**src/rtl/adc_rx_pkg.sv**
```systemverilog
// Shared types and helpers for the LVDS ADC receive path: alignment FSM states,
// default frame word and sample-width derivation.
package adc_rx_pkg;

    typedef enum logic [1:0] {
        ST_HUNT,
        ST_SETTLE,
        ST_CHECK,
        ST_LOCKED
    } align_state_e;

    localparam logic [6:0] DEFAULT_FRAME_PATTERN = 7'b1111000;

    function automatic int sample_width(input int lanes, input int ser);
        return lanes * ser;
    endfunction

    function automatic logic [7:0] sat_inc8(input logic [7:0] value);
        return (value == 8'hFF) ? value : value + 8'd1;
    endfunction

endpackage

```
**src/rtl/adc_sample_format.sv**
```systemverilog
// Combinational per-channel formatter: offset-binary pass-through (zero-extended)
// or conversion to two's complement (MSB inverted, sign-extended).
module adc_sample_format #(
    parameter int SAMPLE_W = 14,
    parameter int OUT_W    = 16
) (
    input  logic [SAMPLE_W-1:0] raw,
    input  logic                twos_comp,
    output logic [OUT_W-1:0]    word
);

    logic signed [SAMPLE_W-1:0] flipped;

    always_comb begin
        flipped = raw ^ (SAMPLE_W'(1) << (SAMPLE_W - 1));
        if (twos_comp) begin
            word = OUT_W'(flipped);
        end else begin
            word = OUT_W'(raw);
        end
    end

endmodule

```
**src/rtl/adc_frame_aligner.sv**
```systemverilog
// Frame alignment and sample unpacking behind the SERDES: hunts the frame word via
// bitslip, tracks lock, and registers formatted per-channel samples with a valid strobe.
module adc_frame_aligner
    import adc_rx_pkg::*;
#(
    parameter int             NUM_CH        = 2,
    parameter int             LANES         = 2,
    parameter int             SER           = 7,
    parameter int             OUT_W         = 16,
    parameter logic [SER-1:0] FRAME_PATTERN = SER'(DEFAULT_FRAME_PATTERN),
    parameter int             LOCK_CNT      = 16,
    parameter int             ERR_LIMIT     = 4,
    parameter int             SLIP_WAIT     = 3
) (
    input  logic                          clk,
    input  logic                          reset_n,
    input  logic [SER-1:0]                frame_in,
    input  logic [NUM_CH*LANES*SER-1:0]   lane_in,
    input  logic                          twos_comp,
    input  logic                          resync,
    output logic                          bitslip,
    output logic [NUM_CH*OUT_W-1:0]       data_out,
    output logic                          data_valid,
    output logic                          locked,
    output logic                          align_fail,
    output logic [7:0]                    slip_count,
    output logic [7:0]                    unlock_count
);

    localparam int SAMPLE_W = sample_width(LANES, SER);
    localparam int MATCH_W  = $clog2(LOCK_CNT + 1);
    localparam int ERR_W    = $clog2(ERR_LIMIT + 1);
    localparam int SETTLE_W = (SLIP_WAIT > 1) ? $clog2(SLIP_WAIT) : 1;

    localparam logic [MATCH_W-1:0]  LOCK_TARGET = MATCH_W'(LOCK_CNT);
    localparam logic [ERR_W-1:0]    ERR_TARGET  = ERR_W'(ERR_LIMIT);
    localparam logic [SETTLE_W-1:0] SETTLE_LAST = SETTLE_W'((SLIP_WAIT > 0) ? SLIP_WAIT - 1 : 0);
    localparam logic [7:0]          FAIL_SLIPS  = 8'(2 * SER);

    align_state_e          state_q, state_d;
    logic [MATCH_W-1:0]    match_cnt_q, match_cnt_d;
    logic [ERR_W-1:0]      err_cnt_q, err_cnt_d;
    logic [SETTLE_W-1:0]   settle_cnt_q, settle_cnt_d;
    logic [7:0]            slip_count_q, slip_count_d;
    logic [7:0]            unlock_count_q, unlock_count_d;
    logic                  align_fail_q, align_fail_d;
    logic                  bitslip_q, bitslip_d;
    logic                  locked_q, locked_d;
    logic                  data_valid_q, data_valid_d;
    logic [NUM_CH*OUT_W-1:0] data_out_q, data_out_d;
    logic [NUM_CH*OUT_W-1:0] fmt_word;
    logic                  match;
    logic                  do_slip;

    assign match = (frame_in == FRAME_PATTERN);

    for (genvar c = 0; c < NUM_CH; c++) begin : g_ch
        adc_sample_format #(
            .SAMPLE_W (SAMPLE_W),
            .OUT_W    (OUT_W)
        ) u_fmt (
            .raw       (lane_in[c*LANES*SER +: SAMPLE_W]),
            .twos_comp (twos_comp),
            .word      (fmt_word[c*OUT_W +: OUT_W])
        );
    end

    always_comb begin
        // NOTE: every signal written here gets a default first, so no latch is inferred.
        state_d        = state_q;
        match_cnt_d    = match_cnt_q;
        err_cnt_d      = err_cnt_q;
        settle_cnt_d   = settle_cnt_q;
        slip_count_d   = slip_count_q;
        unlock_count_d = unlock_count_q;
        align_fail_d   = align_fail_q;
        bitslip_d      = 1'b0;
        do_slip        = 1'b0;

        if (resync) begin
            state_d      = ST_HUNT;
            match_cnt_d  = '0;
            err_cnt_d    = '0;
            settle_cnt_d = '0;
            slip_count_d = '0;
            align_fail_d = 1'b0;
        end else begin
            unique case (state_q)
                ST_HUNT: begin
                    if (match) begin
                        match_cnt_d = MATCH_W'(1);
                        state_d     = (LOCK_CNT <= 1) ? ST_LOCKED : ST_CHECK;
                    end else begin
                        do_slip = 1'b1;
                    end
                end
                ST_SETTLE: begin
                    if (settle_cnt_q == SETTLE_LAST) begin
                        state_d = ST_HUNT;
                    end else begin
                        settle_cnt_d = settle_cnt_q + 1'b1;
                    end
                end
                ST_CHECK: begin
                    if (match) begin
                        match_cnt_d = match_cnt_q + 1'b1;
                        if (match_cnt_d == LOCK_TARGET) begin
                            state_d = ST_LOCKED;
                        end
                    end else begin
                        do_slip = 1'b1;
                    end
                end
                ST_LOCKED: begin
                    if (match) begin
                        err_cnt_d = '0;
                    end else begin
                        err_cnt_d = err_cnt_q + 1'b1;
                        if (err_cnt_d == ERR_TARGET) begin
                            state_d        = ST_HUNT;
                            err_cnt_d      = '0;
                            match_cnt_d    = '0;
                            slip_count_d   = '0;
                            unlock_count_d = sat_inc8(unlock_count_q);
                        end
                    end
                end
                default: state_d = ST_HUNT;
            endcase

            // A slip always restarts the match run and the settle window.
            if (do_slip) begin
                bitslip_d    = 1'b1;
                slip_count_d = sat_inc8(slip_count_q);
                match_cnt_d  = '0;
                settle_cnt_d = '0;
                state_d      = (SLIP_WAIT == 0) ? ST_HUNT : ST_SETTLE;
            end

            if (state_d != ST_LOCKED && slip_count_d >= FAIL_SLIPS) begin
                align_fail_d = 1'b1;
            end
        end

        locked_d     = (state_d == ST_LOCKED);
        data_valid_d = (state_q == ST_LOCKED) && match;
        data_out_d   = fmt_word;
    end

    always_ff @(posedge clk) begin
        // NOTE: state is updated with non-blocking assignments so every flop samples pre-edge values.
        if (!reset_n) begin
            state_q        <= ST_HUNT;
            match_cnt_q    <= '0;
            err_cnt_q      <= '0;
            settle_cnt_q   <= '0;
            slip_count_q   <= '0;
            unlock_count_q <= '0;
            align_fail_q   <= 1'b0;
            bitslip_q      <= 1'b0;
            locked_q       <= 1'b0;
            data_valid_q   <= 1'b0;
            data_out_q     <= '0;
        end else begin
            state_q        <= state_d;
            match_cnt_q    <= match_cnt_d;
            err_cnt_q      <= err_cnt_d;
            settle_cnt_q   <= settle_cnt_d;
            slip_count_q   <= slip_count_d;
            unlock_count_q <= unlock_count_d;
            align_fail_q   <= align_fail_d;
            bitslip_q      <= bitslip_d;
            locked_q       <= locked_d;
            data_valid_q   <= data_valid_d;
            data_out_q     <= data_out_d;
        end
    end

    assign bitslip      = bitslip_q;
    assign data_out     = data_out_q;
    assign data_valid   = data_valid_q;
    assign locked       = locked_q;
    assign align_fail   = align_fail_q;
    assign slip_count   = slip_count_q;
    assign unlock_count = unlock_count_q;

endmodule

```
**config.mk**
```make
export PLATFORM = asap7
export DESIGN_NAME = adc_frame_aligner
export DESIGN_NICKNAME = d
export VERILOG_FILES = /design/src/rtl/adc_rx_pkg.sv /design/src/rtl/adc_sample_format.sv /design/src/rtl/adc_frame_aligner.sv
export SDC_FILE = /design/constraint.sdc
export NUM_CORES = 1
export LEC_CHECK = 0
export BUFFER_PORTS_ARGS = -buffer_cell BUFx2_ASAP7_75t_R
export CAP_MARGIN = 5
export CELL_PAD_IN_SITES_DETAIL_PLACEMENT = 0
export CELL_PAD_IN_SITES_GLOBAL_PLACEMENT = 1
export CORE_MARGIN = 1
export CORE_UTILIZATION = 30
export CORNER = BC
export CTS_CLUSTER_SIZE = 30
export DETAILED_ROUTE_END_ITERATION = 8
export GPL_TIMING_DRIVEN = 0
export PLACE_DENSITY = 0.61
export SLEW_MARGIN = 20
export SYNTH_ARGS = -nofsm -noshare
export SYNTH_HDL_FRONTEND = slang
export SYNTH_SLANG_ARGS = --single-unit
```
**constraint.sdc**
```tcl
# times in ps, capacitances in fF
create_clock -name clk -period 260 [get_ports clk]
set_input_delay 52 -clock clk [delete_from_list [all_inputs] [get_ports clk]]
set_output_delay 52 -clock clk [all_outputs]
set_load 3 [all_outputs]
```
==> reports/qor.txt, run 1 <==
Status -> completed
Worst-margin pin slew -> 63.0 ps
Crit path capture type -> flop
Asr flop ratio synth -> 0%
Hold Path Sink -> data_out[28]
Slew margin rel. -> 80.3%
Drt total wl -> 772 um
Hold WC Path Type -> primary input to flop
Ys flop type -> DFFHQNx1
Final GP Congestion -> 0.494
Vias in the first global route -> 2572
Total CTS buffers -> 9
Fillers -> 630
Area contributors post-synth -> DFFHQNx1 (48%), AND2x2 (8.7%), INVx1 (7.7%), OA21x2 (4.0%), AND3x1 (3.7%)
CTS Hold Bufs -> 0
Worst skew pair latency -> 46 ps
Post-synthesis sequential area ratio -> 47.5%
Yosys top cell area share -> 47.5%
Critical path fanouts, max -> 6
Syn Area/Cell -> 0.127 sq um
Fin. Hold Viols -> 0
Synth area leader -> DFFHQNx1
Worst r2r path cells -> 6
Routed len/inst -> 1.59 um
Leak Pwr -> 30.0 nW
Final antenna-violating net count -> 0
Pre-Repair DR Iteration Count -> 4
Largest net degree at the start of global routing -> 11
Remaining Overflow, GRT -> 0
Sink Count -> 62
Placeable Area -> 124 sq um
Std cell rows -> 41
Flop2flop setup slack -> 41 ps
First-pass GRT wire length -> 1.23 mm
Multi-input gate area -> 16.3 sq um
Max VDD drop -> 5.93 mV
Layout area overhead -> 28.2%
Most common cell in the netlist -> INVx1
Req. time, crit path -> 299 ps
WS Path Type -> flop to flop
Ports -> 91
GRT Resource Usage Total -> 5.49%
Setup crit start kind -> flop
Clock root buffer -> BUFx4
Min cycle time layout -> 219 ps
DRC -> 0
Commonest cells post-synth -> INVx1 (67), DFFHQNx1 (62), AND2x2 (38)
Drt initial violations -> 40
Power density over the cells -> 15100 nW/um^2
Post-CTS setup buffer count -> 0
Reg clk slew, reported paths -> 16 ps
HPWL Detailed -> 600 um
Worst hold stages -> 2
Port bufs -> 90
Setup Viol. Count Final -> 0
Register area -> 18.1 sq um
Placed insts -> 472
Final Cycle Share -> 84.3%
Wire length on M2 -> 362 um
Mapped cell area -> 38.0 sq um
M4 routed WL -> 77 um
Clk buf depth -> 2
RSZ-0062 raised after global routing -> no
Die area -> 176 sq um
Min-delay src -> lane_in[26]
DR vias/cell -> 5.56
RR Startpoint -> state_q[1]
Layout Cells excl Fill -> 487
H-tree levels -> 3
Flops & latches, synth -> 62
R2R Path End -> unlock_count[5]
Initial Util -> 30.6%
Resize count post-CTS -> 0
Synth Instances -> 300
Diode count -> 0
Setup tns final -> 0 ps
Die W -> 13.3 um
Layout cell share with drive strength beyond 1 -> 45.7%
Layout Skew -> 2.51 ps
M3 routed WL -> 295 um
TritonCTS clock tree -> built
CP arrival -> 258 ps
Max Slew Vio Count -> 0
Max Cap Viol -> 0
Number of library cell types mapped by synthesis -> 31
Fmax -> 4560 MHz
Nets -> 440
Via count -> 2710
Highest Signal Layer -> M5
Synth Net Count -> 339
Die Y-Extent -> 13.3 um
Synth warn -> 1
## where the power goes
| group | switching, mW | internal, mW |
|---|---|---|
| clock network | 0.132 | 0.156 |
| registers | 0.00411 | 0.367 |
| logic | 0.0368 | 0.0384 |
## kinds of logic after synthesis
group	Yosys count	synth area share [%]
and+or+nand+nor	117	29.3
buffers and inverters	76	9.66
DFF	62	47.5
AOI/OAI and AO/OA	41	11.8
xor gates and xnor gates	4	1.73
## critical path, cell delays in order (launching register included)
cell	delay [ps]
DFFHQNx1	51
OR2x2	24
OR4x2	38
OR5x1	43
OR3x1	27
NAND2x1	8
OA211x2	20
## registers in the layout, summed over array words and instances, names as in the netlist, 2 cells and up
| register | count |
|---|---|
| match_cnt_q | 5 |
| state_q | 2 |
| data_out | 30 |
| slip_count | 8 |
| err_cnt_q | 3 |
| settle_cnt_q | 2 |
| unlock_count | 8 |
## area by class of cell
cell class / instances / share of cell area (%)
inverter: 67 / 6.01
tap: 82 / 4.91
sequential: 62 / 37.1
multi-input combinational: 162 / 33.4
clock inverter: 2 / 0.299
timing repair buffer: 90 / 13.5
clock buffer: 13 / 3.32
buffer: 9 / 1.53
## cells in the final DEF, fill, tap and decap left out, drive strengths merged
master,instances
OR3,14
OR2,5
XOR2,2
OA211,4
INV,69
OA21,15
OR5,4
DFFHQN,62
AND5,5
OAI21,3
AND4,4
AOI221,1
BUF,112
AO221,3
NOR2,12
OR4,7
NOR3,2
AOI21,6
AO21,9
AND3,16
XNOR2,2
AND2,39
NAND2,9
## metal layers
metal / track usage [%] / up-vias
M6: 0 / 0
M5: 2.61 / 0
M7: 0 / -
M4: 2.90 / 40
M3: 8.48 / 144
M1: - / 1161
M2: 13.5 / 1365
## metrics by stage
| step | util, % | power, mW | area, sq um | hold slack, ps | worst slack (ps) |
|---|---|---|---|---|---|
| 5_1_grt | 39.2 | 0.757 | 48.7 | 12.4 | 35.3 |
| 6_report | 39.2 | 0.735 | 48.7 | 16.3 | 40.9 |
| 3_5_place_dp | 37.8 | 0.459 | 47.0 | 43.2 | 21.6 |
| 4_1_cts | 39.2 | 0.743 | 48.7 | 14.5 | 40.5 |
| 2_1_floorplan | - | 0.428 | 38.0 | 39.6 | 46.2 |
| 3_3_place_gp | 37.8 | 0.459 | 47.0 | 43.0 | 22.7 |
## worst max path at each step
stage	from	cells after the start	slack [ps]	to
floorplan	frame_in[4]	7	46	unlock_count[5]
global placement	frame_in[4]	8	23	unlock_count[5]
detailed placement	frame_in[4]	8	22	unlock_count[5]
CTS	state_q[1]	6	41	unlock_count[5]
global route	state_q[1]	6	35	unlock_count[5]
finish	state_q[1]	6	41	unlock_count[5]
Note: power is estimated with default switching activity, not from simulation.
==> run 2: changes to the inputs <==
clock period = 218 ps   (was 260 ps; I/O delays follow)
==> run 2 against run 1 <==
Net effect: cell area up 0.39%; total power up 19%; wire length down 0.26%; clock skew down 0.16 ps; global-route usage about the same; die area unchanged; critical endpoint is now match_cnt_q[2]; largest cell class unchanged.
==> reports/qor.txt, run 2 (same netlist as run 1, synthesis figures left out) <==
Leak Pwr -> 30.3 nW (+1.1%)
Setup Viol. Count Final -> 0 (unchanged)
Routed len/inst -> 1.57 um (-0.67%)
Min cycle time layout -> 209 ps (-10.0 ps)
Layout Skew -> 2.35 ps (-0.162 ps)
Placeable Area -> 124 sq um (unchanged)
Remaining Overflow, GRT -> 0 (unchanged)
Power density over the cells -> 17900 nW/um^2 (+19%)
Most common cell after layout, fill and taps aside -> BUFx2
First-pass GRT wire length -> 1.23 mm (+0.16%)
HPWL Detailed -> 600 um (unchanged)
Critical path fanouts, max -> 8 (+2)
Ports -> 91 (unchanged)
WS Path Type -> flop to flop
Final antenna-violating net count -> 0 (unchanged)
Final GP Congestion -> 0.494 (unchanged)
Layout cell share with drive strength beyond 1 -> 46.2% (+0.51 points)
Die area -> 176 sq um (unchanged)
Worst hold stages -> 2 (unchanged)
Setup crit start -> state_q[1]
Multi-input gate area -> 16.3 sq um (unchanged)
Setup tns final -> 0 ps (unchanged)
Wire length on M2 -> 369 um (+1.9%)
Max VDD drop -> 7.07 mV (+19%)
Port bufs -> 90 (unchanged)
Max Cap Viol -> 0 (unchanged)
Final Cycle Share -> 95.9% (+12 points)
RSZ-0062 raised after global routing -> no
H-tree levels -> 3 (unchanged)
DR vias/cell -> 5.52 (-0.89%)
GRT Resource Usage Total -> 5.50% (+0.0079 points)
CP arrival -> 249 ps (-9 ps)
CTS Hold Bufs -> 0 (unchanged)
Combinational fraction of design power -> 10.3% (about the same)
Diode count -> 0 (unchanged)
Max Slew Vio Count -> 0 (unchanged)
Crit path capture type -> flop
Most frequent cells in the layout -> BUFx2 (97), INVx1 (67), DFFHQNx1 (61)
Via count -> 2697 (-0.48%)
Fin. Hold Viols -> 0 (unchanged)
Seq pwr share -> 50.4% (about the same)
Vias in the first global route -> 2570 (-0.078%)
Fillers -> 638 (+1.3%)
Layout area overhead -> 28.7%
Pre-Repair DR Iteration Count -> 3 (-1)
Clk buf depth -> 2 (unchanged)
Initial Util -> 30.6% (unchanged)
Total power -> 877 uW (+19%)
Largest net degree at the start of global routing -> 11 (unchanged)
Register area -> 18.1 sq um (about the same)
Net switching power -> 207 uW (+20%)
Worst skew pair latency -> 46 ps (about the same)
M4 routed WL -> 71 um (-7.8%)
Drt total wl -> 770 um (-0.26%)
Die W -> 13.3 um (unchanged)
Reg clk slew, reported paths -> 16 ps (about the same)
DRC -> 0 (unchanged)
Int Pwr -> 670 uW (+19%)
Min-delay src -> lane_in[26]
Clock Power Share -> 39.3% (about the same)
Std cell rows -> 41 (unchanged)
Worst-margin pin slew -> 62.8 ps (-0.167 ps)
Sink Count -> 62 (unchanged)
Req. time, crit path -> 257 ps (-41 ps)
Worst r2r path cells -> 7 (+1)
Nets -> 442 (+0.45%)
Placed inst area -> 47.0 sq um (unchanged)
Clock root buffer -> BUFx4
Setup crit start kind -> flop
TritonCTS clock tree -> built
Die Y-Extent -> 13.3 um (unchanged)
M3 routed WL -> 292 um (-1.0%)
Status -> completed
RR Startpoint -> state_q[1]
Switch share -> 23.6% (about the same)
Fin area -> 48.9 sq um (+0.39%)
Drt initial violations -> 51 (+28%)
Hold WC Path Type -> primary input to flop
Total CTS buffers -> 9 (unchanged)
Max reg flops -> 30 (unchanged)
Slew margin rel. -> 80.4% (about the same)
Fmax -> 4780 MHz (+4.8%)
-- run 2: changes by cell type in the layout (fill, tap and decap cells not counted), sizes merged --
cell,previous run,this run
BUF,112,114
-- run 2: worst paths after layout --
check / slack, ps / to
setup reg to reg: 9 / match_cnt_q[2]
hold / removal: 8 / data_out[28]
setup / recovery: 9 / match_cnt_q[2]
hold reg to reg: 43 / align_fail
-- run 2: what timing repair did --
item	CTS	global route
setup endpoints to repair	1	2
pin swaps	1	0
setup buffers	0	2
gates resized for setup	1	0
-- run 2: power groups by stage --
| stage | clock, mW | sequential, mW | combinational (mW) |
|---|---|---|---|
| finish | 0.345 | 0.442 | 0.0904 |
| global route | 0.365 | 0.442 | 0.0949 |
| CTS | 0.352 | 0.443 | 0.0910 |
| detailed placement | 0 | 0.457 | 0.0908 |
| global placement | 0 | 0.457 | 0.0906 |
| floorplan | 0 | 0.456 | 0.0545 |
-- run 2: final cells by class --
cell class              count  area share [%]
clock inverters             2           0.298
well taps                  82            4.89
multi-input cells         162            33.3
plain buffers               9            1.52
repair buffers             92            13.8
clock buffers              13            3.31
inverters                  67            5.99
flip-flops and latches     62            37.0
-- run 2: per-stage QoR --
stage / utilization [%] / instances / setup WS [ps] / hold slack (ps)
finish: 39.4 / 489 / 8.91 / 7.94
CTS: 39.2 / 487 / 1.01 / 6.10
detailed placement: 37.8 / 472 / -12.0 / 43.2
global placement: 37.8 / 472 / -10.9 / 43.0
floorplan: - / 300 / 5.05 / 39.6
global route: 39.4 / 489 / 3.81 / 4.03
-- run 2: critical path, stage by stage, from the launching register on --
cell      delay [ps]
DFFHQNx2          45
OR2x2             21
OR4x2             38
NOR2x2            17
AO21x1            16
BUFx3             19
AND5x1            31
OA21x2            16
-- run 2: metal layers --
metal  GRT usage, %  up-vias  part of all wire, %
M1                -     1165                    -
M2             13.5     1364                   48
M3             8.50      128                   38
M4             2.90       40                  9.2
M5             2.61        0                  4.7
M6                0        0                    0
M7                0        -                    0
==> run 3: changes to the inputs <==
HOLD_SLACK_MARGIN = 15.0   (was unset)
==> run 3 against run 2 <==
Net effect: first-iteration DRC count unchanged; register-to-register slack hardly changed; total power rose by 1.3%; critical path depth stayed put; maximum frequency barely moved; die area is the same; wire length is 3.0% higher; flip-flop and latch count unchanged; clock skew increased by 0.26 ps; worst setup slack got worse by 0.13 ps.
==> reports/qor.txt, run 3 (same netlist as run 1, synthesis figures left out) <==
Diode count -> 0 (unchanged)
Final GP Congestion -> 0.494 (unchanged)
WS Path Type -> flop to flop
Final Worst Setup Slack -> 8.78 ps (-0.128 ps)
Leak Pwr -> 31.6 nW (+4.4%)
Initial Util -> 30.6% (unchanged)
Fillers -> 641 (+0.47%)
Layout cell share with drive strength beyond 1 -> 49.9% (+3.7 points)
Die Y-Extent -> 13.3 um (unchanged)
Routed len/inst -> 1.53 um (-3.0%)
Most frequent cells in the layout -> BUFx2 (127), INVx1 (67), DFFHQNx1 (61)
Fin area -> 51.1 sq um (+4.5%)
Pre-CTS setup slack -> -12.0 ps (unchanged)
Worst r2r path cells -> 7 (unchanged)
Vias in the first global route -> 2739 (+6.6%)
Clk buf depth -> 2 (unchanged)
Worst-margin pin slew -> 62.8 ps (+0.00513 ps)
CP arrival -> 249 ps (about the same)
Die W -> 13.3 um (unchanged)
Critical Path Max Stage Delay -> 45 ps (about the same)
Die area -> 176 sq um (unchanged)
Slew margin rel. -> 80.4% (about the same)
Hold WC Path Type -> primary input to flop
First-pass GRT wire length -> 1.29 mm (+4.7%)
Layout Skew -> 2.62 ps (+0.263 ps)
Hold Path Sink -> data_out[10]
Status -> completed
Worst skew pair latency -> 46 ps (about the same)
RSZ-0062 raised after global routing -> no
Layout Cells excl Fill -> 519 (+6.1%)
Flop2flop setup slack -> 9 ps (about the same)
Setup crit start kind -> flop
Worst hold stages -> 3 (+1)
Crit path max-delay family -> simple AND/OR/NAND/NOR gates
Critical path fanouts, max -> 8 (unchanged)
Bufs and invs on worst path -> 1 (unchanged)
DR vias/cell -> 5.49 (-0.51%)
Power density over the cells -> 17400 nW/um^2 (-3.0%)
Sink Count -> 62 (unchanged)
Std cell rows -> 41 (unchanged)
RR Startpoint -> state_q[1]
Placeable Area -> 124 sq um (unchanged)
Worst path depth -> 7 (unchanged)
Placed inst area -> 47.0 sq um (unchanged)
Reg clk slew, reported paths -> 15 ps (about the same)
Setup Viol. Count Final -> 0 (unchanged)
Min cycle time layout -> 209 ps (+0.128 ps)
Req. time, crit path -> 257 ps (about the same)
HPWL Detailed -> 600 um (unchanged)
Remaining Overflow, GRT -> 0 (unchanged)
Layout Utilization -> 41.1% (+1.8 points)
Max Slew Vio Count -> 0 (unchanged)
Fin. Hold Viols -> 0 (unchanged)
Drt total wl -> 793 um (+3.0%)
Port bufs -> 90 (unchanged)
Max reg flops -> 30 (unchanged)
Final Cycle Share -> 96.0% (about the same)
Layout area overhead -> 34.4%
Crit path capture type -> flop
GRT Resource Usage Total -> 5.71% (+0.21 points)
Most common cell after layout, fill and taps aside -> BUFx2
Drt initial violations -> 51 (unchanged)
Total CTS buffers -> 9 (unchanged)
Crit-path cells -> OR2x2, OR4x2, NOR2x2, AO21x1, BUFx3, AND5x1, OA21x2
Nets -> 472 (+6.8%)
Largest net degree at the start of global routing -> 11 (unchanged)
Via count -> 2848 (+5.6%)
Pre-Repair DR Iteration Count -> 4 (+1)
R2R Path End -> match_cnt_q[2]
Min-delay src -> lane_in[10]
DRC -> 0 (unchanged)
Critical path's slowest cell -> DFFHQNx2
Final antenna-violating net count -> 0 (unchanged)
TritonCTS clock tree -> built
Clock root buffer -> BUFx4
Max Cap Viol -> 0 (unchanged)
Ports -> 91 (unchanged)
Fmax -> 4780 MHz (about the same)
Placed insts -> 472 (unchanged)
Max VDD drop -> 7.34 mV (+3.9%)
H-tree levels -> 3 (unchanged)
[run 3: per-stage QoR]
stage | setup TNS [ps] | power [mW] | hold slack (ps)
CTS | 0 | 0.898 | 18.0
global route | 0 | 0.916 | 16.0
floorplan | 0 | 0.511 | 39.6
finish | 0 | 0.889 | 20.0
global placement | -23.2 | 0.547 | 43.0
detailed placement | -24.8 | 0.547 | 43.2
[run 3: worst max-delay path by stage]
stage	slack, ps	end	from
floorplan	5	unlock_count[5]	state_q[1]
global placement	-11	unlock_count[5]	frame_in[4]
CTS	1	match_cnt_q[2]	state_q[1]
detailed placement	-12	unlock_count[5]	frame_in[4]
finish	9	match_cnt_q[2]	state_q[1]
global route	4	match_cnt_q[2]	state_q[1]
[run 3: worst min-delay path, cell delays in order]
cell and delay (ps):
BUFx2 10, BUFx2 12, AND2x2 12
[run 3: metal layers]
layer  GRT usage, %  wire [um]
M2             14.0        371
M7                0          0
M3             9.12        315
M5             2.56         34
M6                0          0
M4             2.81         72
[run 3: report_power, final]
group	internal, mW	switching [mW]	leakage [nW]
Sequential	0.438	0.00475	10.1
Combinational	0.0550	0.0473	20.1
Clock	0.186	0.158	1.41
Total	0.679	0.210	31.6
[run 3: layout make-up]
cell class	count	area, sq um	area share (%)
inverter	67	2.93	5.73
timing repair buffer	122	8.92	17.5
clock buffer	13	1.62	3.17
multi-input combinational	162	16.3	31.8
buffer	9	0.744	1.45
tap	82	2.39	4.68
clock inverter	2	0.146	0.285
sequential	62	18.1	35.4
[run 3: timing repair]
item,4_1_cts,5_1_grt
endpoints found under the hold margin,28,0
hold buffers,30,0
setup endpoints to repair,1,2
pin swaps,1,0
resized for setup,1,0
setup buffers,0,2
